===== src/rtl/ntt_pkg.sv =====
// Shared constants, state encoding and mod-257 reduction for the NTT datapath.
// The twiddle constants and the fold below are only valid for q = 257.
package ntt_pkg;

   localparam int Q    = 257;
   localparam int NPTS = 4;
   localparam int W    = 9;

   localparam logic [W-1:0] INV_PSI        = 9'd253;
   localparam logic [W-1:0] INV_PSI3       = 9'd193;
   localparam logic [W-1:0] N_INV          = 9'd193;
   localparam logic [W-1:0] INV_PSI2_N_INV = 9'd4;

   typedef enum logic [2:0] {
      IDLE = 3'd0,
      BF0  = 3'd1,
      BF1  = 3'd2,
      BF2  = 3'd3,
      BF3  = 3'd4,
      DONE = 3'd5
   } intt_state_t;

   // 2^8 == -1 (mod 257), so p = h*2^16 + m*2^8 + l folds to l - m + h.
   // The folded value lies in -255..258 and needs one correction either way.
   function automatic logic [W-1:0] mod_q_fold(input logic [2*W-1:0] p);
      logic signed [W+1:0] t;
      t = $signed({3'b000, p[7:0]}) - $signed({3'b000, p[15:8]})
        + $signed({9'b0_0000_0000, p[17:16]});
      if (t < 0) begin
         t = t + 11'sd257;
      end else if (t >= 11'sd257) begin
         t = t - 11'sd257;
      end
      return W'(t);
   endfunction

endpackage


===== src/rtl/intt_bf.sv =====
// Gentleman-Sande butterfly over Z_257: s = (x+y)*c0, d = (x-y)*c1, both canonical.
// Purely combinational so it can be time-shared by any INTT size.
module intt_bf
   import ntt_pkg::*;
(
   input  logic [W-1:0] x,
   input  logic [W-1:0] y,
   input  logic [W-1:0] c0,
   input  logic [W-1:0] c1,
   output logic [W-1:0] s,
   output logic [W-1:0] d
);

   localparam logic [W:0] Q_X = (W+1)'(Q);

   logic [W:0]     sum_raw;
   logic [W:0]     dif_raw;
   logic [W:0]     sum_c;
   logic [W:0]     dif_c;
   logic [2*W-1:0] prod_s;
   logic [2*W-1:0] prod_d;

   always_comb begin
      sum_raw = {1'b0, x} + {1'b0, y};
      // Bias by q so the difference never goes negative.
      dif_raw = {1'b0, x} + Q_X - {1'b0, y};
      sum_c   = (sum_raw >= Q_X) ? sum_raw - Q_X : sum_raw;
      dif_c   = (dif_raw >= Q_X) ? dif_raw - Q_X : dif_raw;
      prod_s  = {{W{1'b0}}, W'(sum_c)} * {{W{1'b0}}, c0};
      prod_d  = {{W{1'b0}}, W'(dif_c)} * {{W{1'b0}}, c1};
      s       = mod_q_fold(prod_s);
      d       = mod_q_fold(prod_d);
   end

endmodule


===== src/rtl/intt_4_seq.sv =====
// Sequential 4-point inverse NTT mod 257, one shared GS butterfly over four cycles.
//
//   state | meaning
//   IDLE  | in_ready=1, capture and canonicalise an on in_valid
//   BF0   | (r0,r1) with c0=1,     c1=psi^-1
//   BF1   | (r2,r3) with c0=1,     c1=psi^-3
//   BF2   | (r0,r2) with c0=n^-1,  c1=psi^-2*n^-1
//   BF3   | (r1,r3) with c0=n^-1,  c1=psi^-2*n^-1
//   DONE  | out_valid=1, a held until out_ready
module intt_4_seq #(
   parameter int N = 9,
   parameter int Q = 257
) (
   input  logic           clk,
   input  logic           rst,
   input  logic [4*N-1:0] an,
   input  logic           in_valid,
   output logic           in_ready,
   output logic [4*N-1:0] a,
   output logic           out_valid,
   input  logic           out_ready
);
   import ntt_pkg::*;

   localparam logic [N-1:0] Q_N = N'(Q);

   intt_state_t  state;
   intt_state_t  state_nxt;
   logic [N-1:0] r [NPTS];

   logic [N-1:0] bf_x;
   logic [N-1:0] bf_y;
   logic [N-1:0] bf_c0;
   logic [N-1:0] bf_c1;
   logic [N-1:0] bf_s;
   logic [N-1:0] bf_d;

   function automatic logic [N-1:0] canon(input logic [N-1:0] c);
      return (c >= Q_N) ? c - Q_N : c;
   endfunction

   intt_bf u_bf (
      .x  (bf_x),
      .y  (bf_y),
      .c0 (bf_c0),
      .c1 (bf_c1),
      .s  (bf_s),
      .d  (bf_d)
   );

   always_ff @(posedge clk) begin
      if (rst) begin
         state <= IDLE;
         for (int i = 0; i < NPTS; i++) r[i] <= '0;
      end else begin
         state <= state_nxt;
         case (state)
            IDLE: begin
               if (in_valid) begin
                  for (int i = 0; i < NPTS; i++) r[i] <= canon(an[N*i +: N]);
               end
            end
            BF0: begin
               r[0] <= bf_s;
               r[1] <= bf_d;
            end
            BF1: begin
               r[2] <= bf_s;
               r[3] <= bf_d;
            end
            BF2: begin
               r[0] <= bf_s;
               r[2] <= bf_d;
            end
            BF3: begin
               r[1] <= bf_s;
               r[3] <= bf_d;
            end
            default: ;
         endcase
      end
   end

   always_comb begin
      state_nxt = state;
      bf_x      = r[0];
      bf_y      = r[1];
      bf_c0     = N'(1);
      bf_c1     = INV_PSI;
      case (state)
         IDLE: if (in_valid) state_nxt = BF0;
         BF0:  state_nxt = BF1;
         BF1: begin
            bf_x      = r[2];
            bf_y      = r[3];
            bf_c1     = INV_PSI3;
            state_nxt = BF2;
         end
         BF2: begin
            bf_x      = r[0];
            bf_y      = r[2];
            bf_c0     = N_INV;
            bf_c1     = INV_PSI2_N_INV;
            state_nxt = BF3;
         end
         BF3: begin
            bf_x      = r[1];
            bf_y      = r[3];
            bf_c0     = N_INV;
            bf_c1     = INV_PSI2_N_INV;
            state_nxt = DONE;
         end
         DONE: if (out_ready) state_nxt = IDLE;
         default: state_nxt = IDLE;
      endcase
   end

   assign in_ready  = (state == IDLE);
   assign out_valid = (state == DONE);
   assign a         = {r[3], r[2], r[1], r[0]};

endmodule


===== config.mk =====
export PLATFORM = ihp-sg13g2
export DESIGN_NAME = intt_4_seq
export DESIGN_NICKNAME = d
export VERILOG_FILES = /design/src/rtl/ntt_pkg.sv /design/src/rtl/intt_bf.sv /design/src/rtl/intt_4_seq.sv
export SDC_FILE = /design/constraint.sdc
export NUM_CORES = 1
export LEC_CHECK = 0
export BUFFER_PORTS_ARGS = -buffer_cell sg13g2_buf_4
export CELL_PAD_IN_SITES_DETAIL_PLACEMENT = 0
export CELL_PAD_IN_SITES_GLOBAL_PLACEMENT = 1
export CORE_MARGIN = 22
export CORE_UTILIZATION = 54
export CTS_BUF_LIST = sg13g2_buf_4
export DETAILED_ROUTE_END_ITERATION = 6
export PLACE_DENSITY_LB_ADDON = 0.1
export SYNTH_ARGS = -nofsm -noshare
export SYNTH_HDL_FRONTEND = slang
export SYNTH_HIERARCHICAL = 1
export SYNTH_SLANG_ARGS = --single-unit

===== constraint.sdc =====
create_clock -name clk -period 16.75 [get_ports clk]
set_input_delay 0 -clock clk [delete_from_list [all_inputs] [get_ports clk]]
set_output_delay 0 -clock clk [all_outputs]
set_load 0.03 [all_outputs]

==> results.json <==
{
  "outcome": "finished clean",
  "layout-drive-gt1-share_pct": 5.01,
  "place.gp.congestion": 0.583,
  "initial_core_util_pct": 54.9,
  "gr-usage-all-layers_pct": 13.0,
  "r2r-start": "state[0]",
  "post-route-period-util_pct": 51.2,
  "grt_max_degree": 29,
  "rsz0062_at_grt": "false",
  "final_util_pct": 53.6,
  "crit_arrival_ps": 8680,
  "die_h_um": 286,
  "clk_pin_slew_ps": 50,
  "io_pins": 78,
  "drv_slew": 0,
  "endpoint_kind": "flip-flop",
  "metal2Wirelength_um": 35700,
  "cts_root_buffer": "buf_4",
  "worst-setup-path-type": "flip-flop to flip-flop",
  "firstDrtPassIters": 5,
  "fin_ws_ps": 8170,
  "port_buffers": 77,
  "critical_path_required_ps": 16860,
  "cap_viol_max_count": 0,
  "clk_latency_ps": 250,
  "wl_um": 83500,
  "cts_sinks": 39,
  "slowest_delay_ps": 530,
  "final-hold-violation-count": 0,
  "slew_headroom_pct": 72.5,
  "crit_fanout": 8,
  "fp.coreArea_mm2": 0.0574,
  "grt_pass1_vias": 19600,
  "cts_tree": "built",
  "drc_errors": 0,
  "die_area_mm2": 0.0815,
  "hp-class": "input pin to flip-flop",
  "metal4_length_um": 6540,
  "path_common_cell": "xnor2_1",
  "drv_fanout": 0,
  "grt_overflow": 0,
  "setup.worst_path.start": "state[0]",
  "syn_to_final_growth_pct": -2.40,
  "ys_ff_latch": 39,
  "cp_slowest_cell": "xor2_1",
  "startpoint_type": "flip-flop",
  "drt_iter0_drc": 1487,
  "setup_viol": 0,
  "routed-via-count": 21000,
  "diodes": 0,
  "cts.path.max_buffers": 2,
  "rrSetupSlack_ps": 8170,
  "yosysUniqueCellTypes": 41,
  "ys_seq_area_share_pct": 6.07,
  "grt_pass1_wl_um": 127000,
  "synth_top_cell_by_area": "xnor2_1",
  "taps": 0,
  "avgSynthCellArea_um2": 10.6,
  "wl_per_cell_um": 28.9,
  "min_from": "an[10]",
  "fmax_mhz": 117,
  "clock_skew_ps": 14.4,
  "synthCells": 2984,
  "die_w_um": 286,
  "mappedNetlistArea_mm2": 0.0315,
  "cts_made_buffers": 9,
  "min_period_ps": 8580,
  "setup_tns_ps": 0,
  "route.metal3.wl_um": 40900,
  "tightest_slew_ps": 689,
  "place_ws_ps": 8460,
  "viasPerCell": 7.26,
  "place_hpwl_um": 69500,
  "std_cell_rows": 63,
  "synth_top_area_share_pct": 9.31,
  "yosys_warnings": 4,
  "fin_nets": 2935,
  "antenna_found_initial": 0,
  "h-tree-depth": 3,
  "ys_top_cells_by_area": "xnor2_1 9.3%, o21ai_1 8.1%, a21oi_1 6.3%, nand2_1 6.1%, dfrbpq_1 6.1%",
  "antenna_left": 0
}
-- cells in the final DEF, fill, tap and decap left out, drive strengths merged --
| cell | instances |
|---|---|
| xnor2 | 202 |
| or4 | 17 |
| and3 | 39 |
| tielo | 8 |
| nand4 | 51 |
| nand3 | 123 |
| nor4 | 41 |
| dfrbpq | 39 |
| xor2 | 74 |
| and4 | 14 |
| nor3 | 115 |
| or2 | 67 |
| a22oi | 133 |
| dlygate4sd3 | 5 |
| mux2 | 64 |
| nand3b | 26 |
| and2 | 97 |
| o21ai | 282 |
| nor2 | 259 |
| or3 | 41 |
| tiehi | 40 |
| nor2b | 51 |
| a21oi | 236 |
| a221oi | 95 |
| a21o | 82 |
| nand2b | 72 |
| nand2 | 273 |
| inv | 108 |
| buf | 240 |
-- timing repair --
| item | in CTS | in global routing |
|---|---|---|
| setup buffers | 0 | 0 |
| endpoints found under the hold margin | 5 | 0 |
| resized for setup | 0 | 0 |
| endpoints found under the setup margin | 0 | 0 |
| hold buffers | 5 | 0 |
-- sequential cells by signal, summed over array words and instances, names as in the netlist --
register,flops
r,36
state,3
-- cells in the mapped netlist (all sizes together) --
| cell | n |
|---|---|
| nor2 | 259 |
| tielo | 1 |
| nand2b | 72 |
| o21ai | 282 |
| nand2 | 273 |
| nand3 | 123 |
| or2 | 67 |
| mux2 | 64 |
| buf | 382 |
| a22oi | 133 |
| tiehi | 1 |
| nor4 | 41 |
| or3 | 41 |
| dfrbpq | 39 |
| and4 | 14 |
| nor3 | 115 |
| a21o | 82 |
| nor2b | 51 |
| xnor2 | 202 |
| a21oi | 236 |
| and3 | 39 |
| or4 | 17 |
| nand3b | 26 |
| nand4 | 51 |
| a221oi | 95 |
| and2 | 97 |
| inv | 107 |
| xor2 | 74 |
-- per-stage QoR --
stage / cell area (um^2) / cells / hold WS, ps
final: 30700 / 2894 / 13.0
after global routing: 30700 / 2894 / 9.85
after CTS: 30700 / 2894 / 11.8
after detailed placement: 30500 / 2879 / 177
after global placement: 30500 / 2879 / 178
after floorplan: 31800 / 3030 / 108
-- area by class of cell --
type / instances / area, um^2
Multi-Input combinational cell: 2454 / 25400
Clock inverter: 1 / 5.44
Timing Repair Buffer: 236 / 2320
Sequential cell: 39 / 1910
Fill cell: 3623 / 26600
Clock buffer: 9 / 131
Tie cell: 48 / 348
Inverter: 107 / 590
-- routing by layer --
metal / up-vias / track usage [%] / share of wire [%]
Metal1: 10100 / - / -
Metal2: 9801 / 28.7 / 43
Metal3: 1025 / 22.8 / 49
Metal4: 42 / 0.916 / 7.8
Metal5: - / 0 / 0.41
-- cell families (layout without fill, tap and decap cells) --
logic type | count (synthesis) | after routing | share of synthesized area [%]
AOI/OAI and AO/OA | 828 | 828 | 27.5
xor gates and xnor gates | 276 | 276 | 12.7
buffers and inverters | 489 | 353 | 13.1
DFF | 39 | 39 | 6.07
muxes | 64 | 64 | 3.69
other | 2 | 48 | 0.0461
and+or+nand+nor | 1286 | 1286 | 36.9
-- path summary, 6_finish.rpt --
kind / end / cells past startpoint
setup / recovery: r[2][2] / 42
hold / removal: r[1][1] / 3
setup reg to reg: r[2][2] / 42
hold reg to reg: r[3][5] / 2
-- worst max-delay path, delay by kind of cell (launching register included) --
kind            cells  cell delay [ps]
simple gates        9             1410
compound gates     17             3150
xor+xnor            9             2300
buf+inv             5              890
mux                 2              480
flops               1              220
Power is left out: the tool's default activity adds up to more than one toggle a clock period on the data nets, which glitch-free logic cannot reach.
